`src/rtl/reg_bank_pkg.sv`:
```
// Shared definitions for the register bank.
// Contents:
//   DefWidth, DefNreg : default data width and register count
//   data_t            : default-width data word
//   sel_t             : default-width register select
// Files that instantiate the bank with other sizes use their own WIDTH/NREG parameters.
package reg_bank_pkg;

  localparam int DefWidth = 16;
  localparam int DefNreg  = 8;
  localparam int DefSelw  = $clog2(DefNreg);

  typedef logic [DefWidth-1:0] data_t;
  typedef logic [DefSelw-1:0]  sel_t;

endpackage

```
`src/rtl/reg_bank_if.sv`:
```
// Request/response bundle for reg_bank.
// Write port   : WR, WSEL, BIN
// Increment    : INC, ISEL
// Bus read     : LDBUS, BSEL -> BOUT, BOUT_VLD
// ALU read     : LDALU, ASEL -> ALU, ALU_VLD
// The master (the datapath controller) drives requests. The slave (reg_bank) returns read data.
interface reg_bank_if #(
  parameter int WIDTH = 16,
  parameter int SELW  = 3
);

  logic             WR;
  logic [SELW-1:0]  WSEL;
  logic [WIDTH-1:0] BIN;
  logic             INC;
  logic [SELW-1:0]  ISEL;
  logic             LDBUS;
  logic [SELW-1:0]  BSEL;
  logic             LDALU;
  logic [SELW-1:0]  ASEL;
  logic [WIDTH-1:0] BOUT;
  logic             BOUT_VLD;
  logic [WIDTH-1:0] ALU;
  logic             ALU_VLD;

  modport master (
    output WR, WSEL, BIN, INC, ISEL, LDBUS, BSEL, LDALU, ASEL,
    input  BOUT, BOUT_VLD, ALU, ALU_VLD
  );

  modport slave (
    input  WR, WSEL, BIN, INC, ISEL, LDBUS, BSEL, LDALU, ASEL,
    output BOUT, BOUT_VLD, ALU, ALU_VLD
  );

endinterface

```
`src/rtl/reg_cell.sv`:
```
// Single WIDTH-bit register with write and increment.
// Ports:
//   clk   : clock, rising edge
//   rst   : synchronous active-high reset, clears q
//   wr    : load wdata (takes priority over inc)
//   inc   : q <= q + 1, wrapping modulo 2^WIDTH
//   wdata : write data
//   q     : current register value
module reg_cell #(
  parameter int WIDTH = 16
) (
  input  logic             clk,
  input  logic             rst,
  input  logic             wr,
  input  logic             inc,
  input  logic [WIDTH-1:0] wdata,
  output logic [WIDTH-1:0] q
);

  always_ff @(posedge clk) begin
    if (rst) begin
      q <= '0;
    end else if (wr) begin
      q <= wdata;
    end else if (inc) begin
      q <= q + WIDTH'(1);
    end
  end

endmodule

```
`src/rtl/reg_bank.sv`:
```
// Bank of NREG registers with one write port, one increment port and two registered read ports
// (bus and ALU).
// Ports:
//   clk : clock, rising edge
//   RST : synchronous active-high reset (registers, read data and valid strobes)
//   bus : reg_bank_if slave modport (WR/WSEL/BIN, INC/ISEL, LDBUS/BSEL->BOUT/BOUT_VLD,
//         LDALU/ASEL->ALU/ALU_VLD)
// Option:
//   REG_BANK_BYPASS_EN: when defined, reads see same-cycle writes/increments (write-first).
//                       When undefined, reads return the pre-edge value.
// Selects >= NREG are ignored for WR/INC. For reads, they return 0 with the valid strobe set.
module reg_bank
  import reg_bank_pkg::*;
#(
  parameter int WIDTH = DefWidth,
  parameter int NREG  = DefNreg,
  parameter int SELW  = $clog2(NREG)
) (
  input  logic       clk,
  input  logic       RST,
  reg_bank_if.slave  bus
);

  logic [WIDTH-1:0] q      [NREG];
  logic [WIDTH-1:0] rd_val [NREG];
  logic [WIDTH-1:0] bout_d;
  logic [WIDTH-1:0] alu_d;

  for (genvar g = 0; g < NREG; g++) begin : g_cell
    logic wr_hit;
    logic inc_hit;

    // Out-of-range selects never match any cell, so they are dropped here.
    assign wr_hit  = bus.WR  && (bus.WSEL == SELW'(g));
    assign inc_hit = bus.INC && (bus.ISEL == SELW'(g));

    reg_cell #(
      .WIDTH (WIDTH)
    ) u_cell (
      .clk   (clk),
      .rst   (RST),
      .wr    (wr_hit),
      .inc   (inc_hit),
      .wdata (bus.BIN),
      .q     (q[g])
    );

`ifdef REG_BANK_BYPASS_EN
    // Forward the value the cell will hold after this edge. WR wins over INC.
    assign rd_val[g] = wr_hit  ? bus.BIN :
                       inc_hit ? q[g] + WIDTH'(1) :
                                 q[g];
`else
    assign rd_val[g] = q[g];
`endif
  end

  // Read muxes. A select that matches no cell leaves the default 0.
  always_comb begin
    bout_d = '0;
    alu_d  = '0;
    for (int i = 0; i < NREG; i++) begin
      if (bus.BSEL == SELW'(i)) bout_d = rd_val[i];
      if (bus.ASEL == SELW'(i)) alu_d  = rd_val[i];
    end
  end

  always_ff @(posedge clk) begin
    if (RST) begin
      bus.BOUT     <= '0;
      bus.BOUT_VLD <= 1'b0;
      bus.ALU      <= '0;
      bus.ALU_VLD  <= 1'b0;
    end else begin
      bus.BOUT_VLD <= bus.LDBUS;
      bus.ALU_VLD  <= bus.LDALU;
      if (bus.LDBUS) bus.BOUT <= bout_d;
      if (bus.LDALU) bus.ALU  <= alu_d;
    end
  end

endmodule

```
`src/flat_wrapper.sv`:
```
// flat-port wrapper written by rule: the top's interface ports become plain ports
module reg_bank_flat import reg_bank_pkg::*;
#(
  parameter int WIDTH = DefWidth,
  parameter int NREG  = DefNreg,
  parameter int SELW  = $clog2(NREG)
)
  (clk, RST, bus_WR, bus_WSEL, bus_BIN, bus_INC, bus_ISEL, bus_LDBUS, bus_BSEL, bus_LDALU, bus_ASEL, bus_BOUT, bus_BOUT_VLD, bus_ALU, bus_ALU_VLD);
  reg_bank_if #(.WIDTH(WIDTH), .SELW(SELW)) bus_i ();
  input  logic clk;
  input  logic RST;
  input wire logic [$bits(bus_i.WR)-1:0] bus_WR;
  input wire logic [$bits(bus_i.WSEL)-1:0] bus_WSEL;
  input wire logic [$bits(bus_i.BIN)-1:0] bus_BIN;
  input wire logic [$bits(bus_i.INC)-1:0] bus_INC;
  input wire logic [$bits(bus_i.ISEL)-1:0] bus_ISEL;
  input wire logic [$bits(bus_i.LDBUS)-1:0] bus_LDBUS;
  input wire logic [$bits(bus_i.BSEL)-1:0] bus_BSEL;
  input wire logic [$bits(bus_i.LDALU)-1:0] bus_LDALU;
  input wire logic [$bits(bus_i.ASEL)-1:0] bus_ASEL;
  output wire logic [$bits(bus_i.BOUT)-1:0] bus_BOUT;
  output wire logic [$bits(bus_i.BOUT_VLD)-1:0] bus_BOUT_VLD;
  output wire logic [$bits(bus_i.ALU)-1:0] bus_ALU;
  output wire logic [$bits(bus_i.ALU_VLD)-1:0] bus_ALU_VLD;
  assign bus_i.WR = bus_WR;
  assign bus_i.WSEL = bus_WSEL;
  assign bus_i.BIN = bus_BIN;
  assign bus_i.INC = bus_INC;
  assign bus_i.ISEL = bus_ISEL;
  assign bus_i.LDBUS = bus_LDBUS;
  assign bus_i.BSEL = bus_BSEL;
  assign bus_i.LDALU = bus_LDALU;
  assign bus_i.ASEL = bus_ASEL;
  assign bus_BOUT = bus_i.BOUT;
  assign bus_BOUT_VLD = bus_i.BOUT_VLD;
  assign bus_ALU = bus_i.ALU;
  assign bus_ALU_VLD = bus_i.ALU_VLD;
  reg_bank #(.WIDTH(WIDTH), .NREG(NREG), .SELW(SELW)) u_core (.clk(clk), .RST(RST), .bus(bus_i));
endmodule
```
`config.mk`:
```
export PLATFORM = asap7
export DESIGN_NAME = reg_bank_flat
export DESIGN_NICKNAME = d
export VERILOG_FILES = /design/src/rtl/reg_bank_pkg.sv /design/src/rtl/reg_bank_if.sv /design/src/rtl/reg_cell.sv /design/src/rtl/reg_bank.sv /design/src/flat_wrapper.sv
export SDC_FILE = /design/constraint.sdc
export NUM_CORES = 1
export LEC_CHECK = 0
export BUFFER_PORTS_ARGS = -buffer_cell BUFx2_ASAP7_75t_R
export CORE_ASPECT_RATIO = 1.75
export CORE_UTILIZATION = 30
export CORNER = BC
export DETAILED_ROUTE_END_ITERATION = 10
export GPL_TIMING_DRIVEN = 1
export PLACE_DENSITY_LB_ADDON = 0.15
export SYNTH_ARGS = -nofsm -noshare
export SYNTH_HDL_FRONTEND = slang
export SYNTH_SLANG_ARGS = --single-unit
export TNS_END_PERCENT = 20
```
`constraint.sdc`:
```
# times in ps, capacitances in fF
create_clock -name clk -period 200 [get_ports clk]
set_input_delay 30 -clock clk [delete_from_list [all_inputs] [get_ports clk]]
set_output_delay 30 -clock clk [all_outputs]
set_load 1 [all_outputs]
```
==> out/summary.md, run 1 <==
The fraction of layout cells with a size suffix above 1 was 0.446; the leakage power summed over all cells was 0.138 uW. The DRC violation count after routing is 0, and the vertical die dimension is 32.4 um. For the utilization after layout, the log shows 0.369. Dividing the synthesized area by the synthesized cell count gives 0.126 um^2. In this run, the number of DRC markers left after iteration 0 of detailed routing was 349. Port buffer count: 67.

The synthesized instance count is 1,260. The via-per-instance ratio came out at 8.56. The main combinational cell family by area after synthesis is compound AO/OA/AOI/OAI gates. For this run the aggregate overflow at the end of global routing stands at 0. TritonCTS built the clock tree. Based on the critical path, the design can be clocked at up to 5160 MHz. Setup repair after global routing left no endpoint under its margin. The floorplan die area was 629 um^2; the total setup buffers inserted after CTS was 0. Max-cap check violation count: 0. The signal on the critical path passes through BUFx3, OR3x1, OR4x1, OR5x1, NOR2x1, AO221x1. Placeable core region: 524 um^2. STA classifies the critical path startpoint as a flip-flop. For this run, the leading register cell type out of synthesis is DFFHQNx1. Largest fanout on the critical path: 5.

Between clock sinks in the finished design, the worst skew comes to 10.1 ps. After clock tree synthesis, the clock-pin slew on the worst setup and hold paths is 11 ps. The H-tree was split into 4 levels. The critical path class is reg2reg.

The tools report the global-route total usage across every layer as 0.120. The buffer depth of the longest clock path is 2, and the via total after detailed routing is 14,700. The post-detailed-routing wire length is 6390 um. The number of warnings reported in the yosys synthesis log is 1, and the arithmetic-cell share of the synthesized area counting full adders, half adders and majority gates is 0. For the worst setup path, the data arrival time is 243 ps. Area share of the leading cell type in the synthesized netlist: 0.297. Worst slack at placement: -6.37 ps. Setup violations remaining at the end of the flow were counted as 0. TritonCTS created 17 clock buffers.

Once the clock tree was built, the resizer swapped 0 gates to a different size. Number of clock sinks: 162. After detailed placement, the total cell area comes to 184 um^2. For the pin with the worst max-slew slack, the measured transition is 83.3 ps. The xor-xnor portion of the synthesized cell area works out to 0.0475.

After synthesis, the cell types taking the most area are DFFHQNx1, OR3x1, OA211x2. The synthesized-area fraction occupied by and/or/nand/nor cells was 0.278; the post-route standard cell area excluding fillers was 193 um^2. The floorplan die width came out at 19.4 um. The largest individual stage delay along the critical path comes from the cell OR5x1. 68 I/O pins were placed. Counting every net in the synthesized netlist gives 1,294. The power density of the placed cells came out at 19,100 mW/mm^2. Before antenna repair, the detailed router went through 4 iterations. The biggest area contributor in the post-synthesis netlist is DFFHQNx1. Dividing the detail-routed wire length by the instance count gives 3.73 um. Minimum clock period after layout: 194 ps. The layout overhead on the synthesized area came out at 21.7%.

Fraction of registers with async set or reset after synthesis: 0. The final layout contains 1,510 nets. Portion of the clock cycle consumed by the worst path in the final layout: 0.968.

0 antenna diodes ended up in the layout. The max-slew headroom at the worst pin was 0.740; the data required time at the worst endpoint was 249 ps. The largest single stage delay on the critical path is 42 ps. The synthesized netlist occupies a cell area of 159 um^2. The HPWL after detailed placement is 5180 um.

The max-slew violation count is 0, and the number of global-route vias before repair is 12,400. The worst hold path belongs to the class in2reg. Peak ir drop on the vdd network: 0.00945 V. The worst path meets setup with 6.32 ps of slack. The run finished with clean final reports.

The sort of element at the end of the critical path is a flip-flop. In this run the clock root is driven by a BUFx8. The insertion delay of the later-clocked pin in the worst-skew pair was 67 ps; the flop and latch count out of synthesis was 162.

The logs give 0.297 for the sequential element share of the synthesized area and 112 for the number of rows in the core area. The synthesized-area fraction occupied by ao, oa, aoi and oai cells is 0.299. Entering global routing, the biggest net connects 33 pins. For the residual antenna-violating net count after detailed routing, the log shows 0.

The initial cell density of the core was 0.303. The run gives 0 as the number of hold violations in the final report. For the global-route wire length before repair, the log shows 8650 um. The netlist uses 38 different library cells.

The final estimated routing congestion in global placement is 0.692.
==> cells in the mapped netlist (37+ instances only) <==
library cell  number
DFFHQNx1         162
OA211x2           62
AND2x2            70
BUFx2             97
OAI21x1           37
AO21x1            40
NAND2x1           54
OA21x2            48
OR4x1             51
OR2x2             38
OR3x1            119
NOR2x1            47
AO32x1            39
INVx1             97
==> final cells by class <==
cell class	count	area, um^2
Multi-Input combinational cell	893	99.1
Timing Repair Buffer	305	27.4
Fill cell	2582	331
Tap cell	224	6.53
Sequential cell	162	47.2
Inverter	97	4.26
Clock inverter	6	0.496
Clock buffer	26	8.15
==> placed cells by master, fill, tap and decap left out, types with 39 or more instances in the layout <==
cell      instances
BUFx3           200
DFFHQNx1        162
OR3x1           119
INVx1            96
BUFx2            75
AND2x2           70
OA211x2          62
NAND2x1          54
OR4x1            51
OA21x2           48
NOR2x1           47
AO21x1           40
AO32x1           39
==> through the flow <==
| step | instances | total power, uW | hold slack [ps] | setup TNS, ps |
|---|---|---|---|---|
| 6_report | 1713 | 3680 | 4.71 | 0 |
| 5_1_grt | 1713 | 3750 | 2.24 | 0 |
| 3_5_place_dp | 1674 | 1920 | 41.2 | -83.6 |
| 4_1_cts | 1712 | 3700 | 0.0113 | 0 |
| 2_1_floorplan | 1260 | 1730 | 33.1 | -36.2 |
| 3_3_place_gp | 1674 | 1920 | 41.5 | -68.5 |
==> sequential cells by signal, summed over array words and instances (netlist names) <==
register / cells
u_core.bus.BOUT_VLD: 1
u_core.bus.ALU_VLD: 1
u_core.g_cell.u_cell.q: 128
u_core.bus.BOUT: 16
u_core.bus.ALU: 16
==> critical path, delay by kind of cell, from the launching register on <==
family          cells  cell delay, ps
flops               1              39
compound gates      1              15
simple gates        4             106
buf+inv             1              20
==> routing by layer <==
layer,track usage,wire length [um]
M7,0,0
M6,0,2
M5,0.0399,265
M4,0.0269,491
M3,0.280,3500
M2,0.228,2130
==> timing repair <==
| item | CTS | global route |
|---|---|---|
| endpoints found under the hold margin | 6 | 1 |
| hold buffers | 6 | 1 |
| endpoints found under the setup margin | 0 | 2 |
==> cell families (layout without fill, tap and decap cells) <==
logic type | Yosys count | after routing
simple gates | 471 | 471
xor+xnor | 47 | 47
buf+inv | 205 | 434
compound gates | 375 | 375
flops | 162 | 162
==> worst paths after layout <==
kind,startpoint,to,slack (ps),depth (start not counted)
max reg2reg,u_core.g_cell[3].u_cell.q[2],u_core.g_cell[3].u_cell.q[15],6,6
min,bus_BIN[1],u_core.g_cell[7].u_cell.q[1],5,3
min reg2reg,u_core.bus.ALU[4],u_core.bus.ALU[4],42,1
max,u_core.g_cell[3].u_cell.q[2],u_core.g_cell[3].u_cell.q[15],6,6
==> report_power, final <==
group	internal, uW	leakage [uW]	switching, uW	total (uW)
clock	1200	0.00860	588	1790
sequential	1290	0.0265	39.2	1330
combinational	261	0.103	308	569
total	2750	0.138	935	3680
Note: power is estimated with default switching activity, not from simulation.
==> inputs of run 2 (changes only) <==
Clock period 200 ps to 240 ps, I/O delays scaled along.
==> run 2 against run 1 <==
Effect of this change: routed wire length shrank 1.2%; combinational power down 26%; sequential cell count did not move; global-route usage is 0.098 points lower; power is 19% lower; die area unchanged; largest cell class unchanged.
==> out/summary.md, run 2 (synthesis results as in run 1) <==
The max-slew violation count was 0 (unchanged). On the critical path, the stage with the largest delay is an instance of DFFHQNx1. The switching power came out at 755 uW (-19%).

The critical path class was reg2reg. The signal on the critical path passes through OR3x1, OR4x1, OR3x1, OA211x2, AO221x1. For the global-route wire length before repair, the log shows 8580 um (-0.81%). The placeable core region was 524 um^2 (unchanged); the setup TNS was 0 ps (unchanged). Post-detailed-routing wire length: 6320 um (-1.2%).

The top achievable clock speed was 4710 MHz (-8.8%); the final estimated routing congestion in global placement was 0.700 (+1.2%). The path with the worst hold slack has its endpoint at u_core.g_cell[5].u_cell.q[13]. The run finished with clean final reports.

The run gives 0 (unchanged) as the DRC violation count after routing. The worst hold-check slack is 5.44 ps (+0.724 ps), and the number of clock sinks is 162 (unchanged). The worst hold path begins at bus_BIN[13]. The clock transition at the register clock pins on the worst setup and hold paths after CTS is 13 ps (+2 ps), and the number of optimization iterations in the first detailed-route pass is 4 (unchanged). The run gives 439 (+26%) as the starting DRC count in detailed routing. The register-to-register setup slack was 28 ps (+21 ps). The run gives 1,394 (-7.7%) as the net total in the final layout.

The sum of net half-perimeters after detailed placement is 5030 um (-2.8%), and the area of placed instances is 173 um^2 (-6.1%). The largest fanout on the critical path is 5 (unchanged). The filler cell count in the final layout came out at 2,558 (-0.93%). The clock group share of total power is 0.484 (-0.002). The run gives 629 um^2 (unchanged) as the floorplan die area. The register with the most flip-flops in the final layout is u_core.g_cell.u_cell.q. The max-slew headroom at the worst pin is 0.502 (-0.237), and the layout overhead on the synthesized area is 14.2%.

The worst setup path is launched from a flip-flop. The vertical die dimension works out to 32.4 um (unchanged). The worst setup path is captured at a flip-flop. For the global-route total usage across every layer, the log shows 0.119 (-0.000977). Class of the tightest hold or removal check: in2reg. The aggregate global routing overflow is 0 (unchanged). The register area came out at 47.2 um^2 (unchanged). The transition time at the pin with the least slew margin came out at 159 ps (+75.9 ps). The worst-case clock skew came out at 8.34 ps (-1.78 ps). In the final layout, the registers with the most flip-flops are u_core.g_cell.u_cell.q (128), u_core.bus.ALU (16), u_core.bus.BOUT (16). Final setup violation count: 0 (unchanged). The pin count of the biggest net entering global routing was 45 (+36%).

Internal cell power: 2220 uW (-19%). The minimum clock period after layout was 212 ps (+18.6 ps); the number of global-route vias before repair was 12,200 (-2.0%). Setup repair after global routing left no endpoint under its margin.

The peak ir drop on the vdd network was 0.00813 V (-14%); the depth of the worst hold-timing path was 3 (unchanged). The part of the total power dissipated in sequential elements was 0.374 (+0.014). For the area taken by multi-input logic gates, the log shows 99.1 um^2 (unchanged).

Leaving out fill and tap cells, the most frequent cell in the layout is DFFHQNx1. The wire length per cell after detailed routing works out to 3.95 um (+6.0%). Power share of the combinational group: 0.142 (-0.012).

The count of boundary I/O pins is 68 (unchanged), and the via total after detailed routing is 14,100 (-3.7%). The portion of the clock cycle consumed by the worst path in the final layout came out at 0.884 (-0.0839). The final worst setup slack was 27.7 ps (+21.4 ps).

In this design, the critical path's most frequently occurring cell is OR3x1. For the antenna diode count, the log shows 0 (unchanged). The count of cells along the worst register-to-register path is 5 (-1). The logs give 0.303 (unchanged) for the initial cell density of the core and 4 (unchanged) for the CTS H-tree depth. The tools report the number of rows in the core area as 112 (unchanged).

The buffer type at the clock tree root is BUFx8. Fraction of layout cells with a size suffix above 1: 0.399 (-0.0468). The tools report the post-route standard cell area excluding fillers as 181 um^2 (-6.1%).

The flip-flop count of the largest register, all copies and words added is 128 (unchanged), and the number of buffers inserted during clock tree synthesis is 17 (unchanged). The leakage power summed over all cells is 0.121 uW (-12%), and the post-layout total power is 2980 uW (-19%). The max-cap check violation count was 0 (unchanged); the switching part of the total was 0.253 (-0.000319). The number of hold violations in the final report is 0 (unchanged). The run gives 0 (unchanged) as the residual antenna-violating net count after detailed routing. Via-per-instance ratio: 8.84 (+3.3%). Power density of the placed cells: 16,400 mW/mm^2 (-14%). The insertion delay of the later-clocked pin in the worst-skew pair came out at 66 ps (about the same). In this run the critical register-to-register path is captured at u_core.g_cell[1].u_cell.q[8]. TritonCTS built the clock tree. For the data arrival time of the critical path, the log shows 271 ps (+28 ps). For the data required time at the worst endpoint, the log shows 299 ps (+49 ps). The buffer depth of the longest clock path is 2 (unchanged).

Worst slack at placement: 15.2 ps (+21.6 ps). The floorplan die width was 19.4 um (unchanged). Beginning of the worst register-to-register path: u_core.g_cell[1].u_cell.q[2].

In the layout the commonest cells are DFFHQNx1, OR3x1, BUFx3, INVx1, BUFx2. The stage delay of the slowest cell on the critical path is 47 ps (+5 ps). The port buffer count works out to 67 (unchanged).
## run 2: changes by cell type in the layout (fill, tap and decap cells not counted), sizes merged
| cell | previous run | this run |
|---|---|---|
| BUF | 331 | 219 |
| INV | 103 | 99 |
## run 2: worst max-delay path, delay by kind of cell, from the launching register on
family,cells,cell delay (ps)
compound gates,2,50
simple gates,3,107
flops,1,47
## run 2: worst max path at each step
| stage | from | endpoint | slack [ps] |
|---|---|---|---|
| 5_1_grt | u_core.g_cell[1].u_cell.q[2] | u_core.g_cell[1].u_cell.q[8] | 27 |
| 4_1_cts | u_core.g_cell[3].u_cell.q[2] | u_core.g_cell[3].u_cell.q[10] | 28 |
| 2_1_floorplan | u_core.g_cell[7].u_cell.q[4] | u_core.g_cell[7].u_cell.q[11] | 27 |
| 6_report | u_core.g_cell[1].u_cell.q[2] | u_core.g_cell[1].u_cell.q[8] | 28 |
| 3_5_place_dp | bus_INC | u_core.g_cell[1].u_cell.q[12] | 15 |
| 3_3_place_gp | bus_INC | u_core.g_cell[1].u_cell.q[12] | 16 |
## run 2: layer usage
layer  part of all wire  wire [um]  global-route usage  vias to the layer above
M6                    0          0                   0                        0
M7                    0          0                   0                        -
M1                    -          -                   -                     4931
M2                 0.32       2020               0.220                     7847
M5                0.084        531              0.0682                        0
M3                 0.51       3200               0.258                     1115
M4                0.088        555              0.0313                      224
## run 2: timing repair
item / in CTS / in global routing
endpoints found under the hold margin: 3 / 0
hold buffers: 3 / 0
setup buffers: 0 / 0
resized for setup: 0 / 0
## run 2: area by class of cell
type,instances,share of cell area
Timing Repair Buffer,189,0.0878
Multi-Input combinational cell,893,0.547
Clock inverter,2,0.00105
Tap cell,224,0.0360
Sequential cell,162,0.260
Inverter,97,0.0235
Clock buffer,30,0.0445
## run 2: metrics by stage
step,util,std cells
2_1_floorplan,-,1260
4_1_cts,0.346,1597
3_5_place_dp,0.330,1562
3_3_place_gp,0.330,1562
5_1_grt,0.346,1597
6_report,0.346,1597
## run 2: power groups by stage
stage	sequential, uW	combinational [uW]	clock (uW)
after floorplan	1140	299	0
after global placement	1140	418	0
after detailed placement	1140	418	0
after CTS	1120	420	1450
after global routing	1120	436	1480
final	1120	423	1440
==> inputs of run 3 (changes only) <==
Settings changed: GPL_TIMING_DRIVEN 1 to 0.
==> run 3 against run 2 <==
Effect of this change: sequential power is essentially flat; design area shrank 2.0%; critical path depth unchanged; clock power is 3% lower; sequential cell count unchanged; via count increased by 0.62%; maximum frequency down 8.0%; clock skew up 0.13 ps; combinational power down 4%; global-route usage up 0.53 points; core utilization decreased by 0.70 points; sequential share of layout area grew 0.54 points.
==> out/summary.md, run 3 (synthesis results as in run 1) <==
The tools report the number of non-filler instances in the completed layout as 1,576 (-1.3%). The final setup violation count was 0 (unchanged); the residual antenna-violating net count after detailed routing was 0 (unchanged). Setup repair after global routing left no endpoint under its margin. The flow ran to the end, and the final reports show no timing, DRC or antenna violations.

In the layout the commonest cells are DFFHQNx1, BUFx2, OR3x1, INVx1, AND2x2. The final worst setup slack came out at 9.29 ps (-18.4 ps). The initial cell density of the core is 0.303 (unchanged), and the via total after detailed routing is 14,200 (+0.62%). The tools report the part of the total power dissipated in sequential elements as 0.385 (+0.011). The insertion delay of the later-clocked pin in the worst-skew pair came out at 65 ps (about the same).

Power share of the combinational group: 0.139 (-0.003). The floorplan die width was 19.4 um (unchanged); the clock group share of total power was 0.476 (-0.008). The portion of the clock cycle consumed by the worst path in the final layout was 0.961 (+0.0768). The number of clock sinks is 162 (unchanged).

The number of hold violations in the final report was 0 (unchanged). In this run the worst hold path is classified as in2reg. STA classifies the critical path startpoint as a flip-flop. The global-route total usage across every layer is 0.124 (+0.00526), and the final estimated routing congestion in global placement is 0.744 (+6.2%). The DRC violation count after routing came out at 0 (unchanged). The logs give 785 uW (+4.0%) for the switching power and 17 (unchanged) for the number of buffers inserted during clock tree synthesis. The total setup buffers inserted after CTS was 0 (unchanged); the port buffer count was 58 (-13%).

Largest fanout on the critical path: 6 (+1). TritonCTS built the clock tree. Walking the worst path, the cells encountered are OR4x1, OR5x1, OR3x1, XOR2x2, OA211x2. The leakage power summed over all cells was 0.113 uW (-6.6%); the wire length per cell after detailed routing was 4.20 um (+6.3%).

Flip-flop count of the largest register, all copies and words added: 128 (unchanged). Launch point of the critical path: u_core.g_cell[7].u_cell.q[4]. The tree is rooted in a BUFx8. Sort of element at the end of the critical path: a flip-flop. The post-cts sizing count is 0 (unchanged).

The highest-delay cell along the critical path is DFFHQNx1. The minimum clock period after layout is 231 ps (+18.4 ps). The vertical die dimension came out at 32.4 um (unchanged). The utilization after layout is 0.339 (-0.00701), and the pin count of the biggest net entering global routing is 17 (-62%). The data required time at the worst endpoint is 291 ps (-8 ps). The data arrival time of the critical path is 281 ps (+11 ps). The logs give 1,373 (-1.5%) for the net total in the final layout and 0.00765 V (-5.8%) for the peak ir drop on the vdd network. The fraction of layout cells with a size suffix above 1 is 0.389 (-0.0101). The worst hold-check slack came out at 4.41 ps (-1.02 ps). The library cell used most frequently in the layout, excluding fill and tap cells, is DFFHQNx1.

The logs give 2150 uW (-3.5%) for the internal cell power and 0.772 (+0.270) for the max-slew headroom at the worst pin. The tools report the max-cap check violation count as 0 (unchanged). The tools report the launch instance of the worst min-delay path as bus_BIN[13]. The switching part of the total was 0.268 (+0.0143). The tools report the count of boundary I/O pins as 68 (unchanged). The largest registers in the layout are u_core.g_cell.u_cell.q (128), u_core.bus.ALU (16), u_core.bus.BOUT (16). For the global-route wire length before repair, the log shows 8830 um (+2.9%). The clock transition at the register clock pins on the worst setup and hold paths after CTS is 12 ps (about the same). The post-detailed-routing wire length came out at 6630 um (+4.9%). The run gives 0 (unchanged) as the max-slew violation count. For the number of global-route vias before repair, the log shows 12,000 (-1.2%). The run gives 2 (unchanged) as the buffer depth of the longest clock path. The aggregate global routing overflow is 0 (unchanged), and the via-per-instance ratio is 9.01 (+2.0%).

The power density of the placed cells works out to 16,500 mW/mm^2 (+0.46%). The placeable core region came out at 524 um^2 (unchanged). The number of optimization iterations in the first detailed-route pass was 4 (unchanged); the CTS H-tree depth was 4 (unchanged).

The number of cells after detailed placement was 1,542 (-1.3%); the worst-case clock skew was 8.47 ps (+0.127 ps). Beginning of the worst register-to-register path: u_core.g_cell[7].u_cell.q[4]. The top achievable clock speed came out at 4330 MHz (-8.0%).

The register with the most flip-flops in the final layout is u_core.g_cell.u_cell.q. The transition time at the pin with the least slew margin works out to 72.8 ps (-86.4 ps). The sum of net half-perimeters after detailed placement was 5260 um (+4.5%). The antenna diode count was 0 (unchanged); the layout overhead on the synthesized area was 11.9%.

The tools report the number of rows in the core area as 112 (unchanged). For the post-layout total power, the log shows 2930 uW (-1.6%). The critical path in this run is classified as reg2reg. The worst slack at placement came out at -7.85 ps (-23.1 ps).

Floorplan die area: 629 um^2 (unchanged). The stage delay of the slowest cell on the critical path is 55 ps (+8 ps). Starting DRC count in detailed routing: 470 (+7.1%).
-- run 3: metal layers --
metal,wire length (um),GRT usage
M2,2100,0.229
M5,416,0.0537
M4,574,0.0305
M6,6,0.000688
M7,42,0.00624
M3,3490,0.282
-- run 3: power by group through the flow --
| stage | Sequential (uW) | Clock (uW) | Combinational, uW |
|---|---|---|---|
| 2_1_floorplan | 1140 | 0 | 299 |
| 3_3_place_gp | 1160 | 0 | 403 |
| 3_5_place_dp | 1160 | 0 | 402 |
| 4_1_cts | 1130 | 1410 | 404 |
| 5_1_grt | 1130 | 1440 | 418 |
| 6_report | 1130 | 1390 | 408 |
-- run 3: cell type report --
type | count | area [um^2]
sequential | 162 | 47.2
inverter | 97 | 4.24
tap | 224 | 6.53
buffer | 108 | 8.18
clock inverter | 8 | 0.656
fill | 2531 | 346
timing repair buffer | 60 | 4.37
multi-input combinational | 893 | 99.1
clock buffer | 24 | 7.32
-- run 3: repair_timing --
item	CTS	global route
setup endpoints to repair	0	0
hold buffers	2	0
hold endpoints to repair	2	0
-- run 3: through the flow --
step / instance area, um^2 / TNS [ps]
floorplan: 159 / 0
global placement: 170 / -26.0
detailed placement: 170 / -26.4
CTS: 178 / 0
global route: 178 / 0
finish: 178 / 0
-- run 3: path summary, 6_finish.rpt --
check / endpoint / slack (ps) / cells past startpoint
hold reg to reg: u_core.bus.ALU[3] / 42 / 1
setup / recovery: u_core.g_cell[7].u_cell.q[10] / 9 / 5
setup reg to reg: u_core.g_cell[7].u_cell.q[10] / 9 / 5
hold / removal: u_core.g_cell[5].u_cell.q[13] / 4 / 3
-- run 3: critical path, delay by kind of cell, from the launching register on --
family / cells / cell delay (ps)
flops: 1 / 55
xor+xnor: 1 / 27
compound gates: 1 / 18
simple gates: 3 / 119
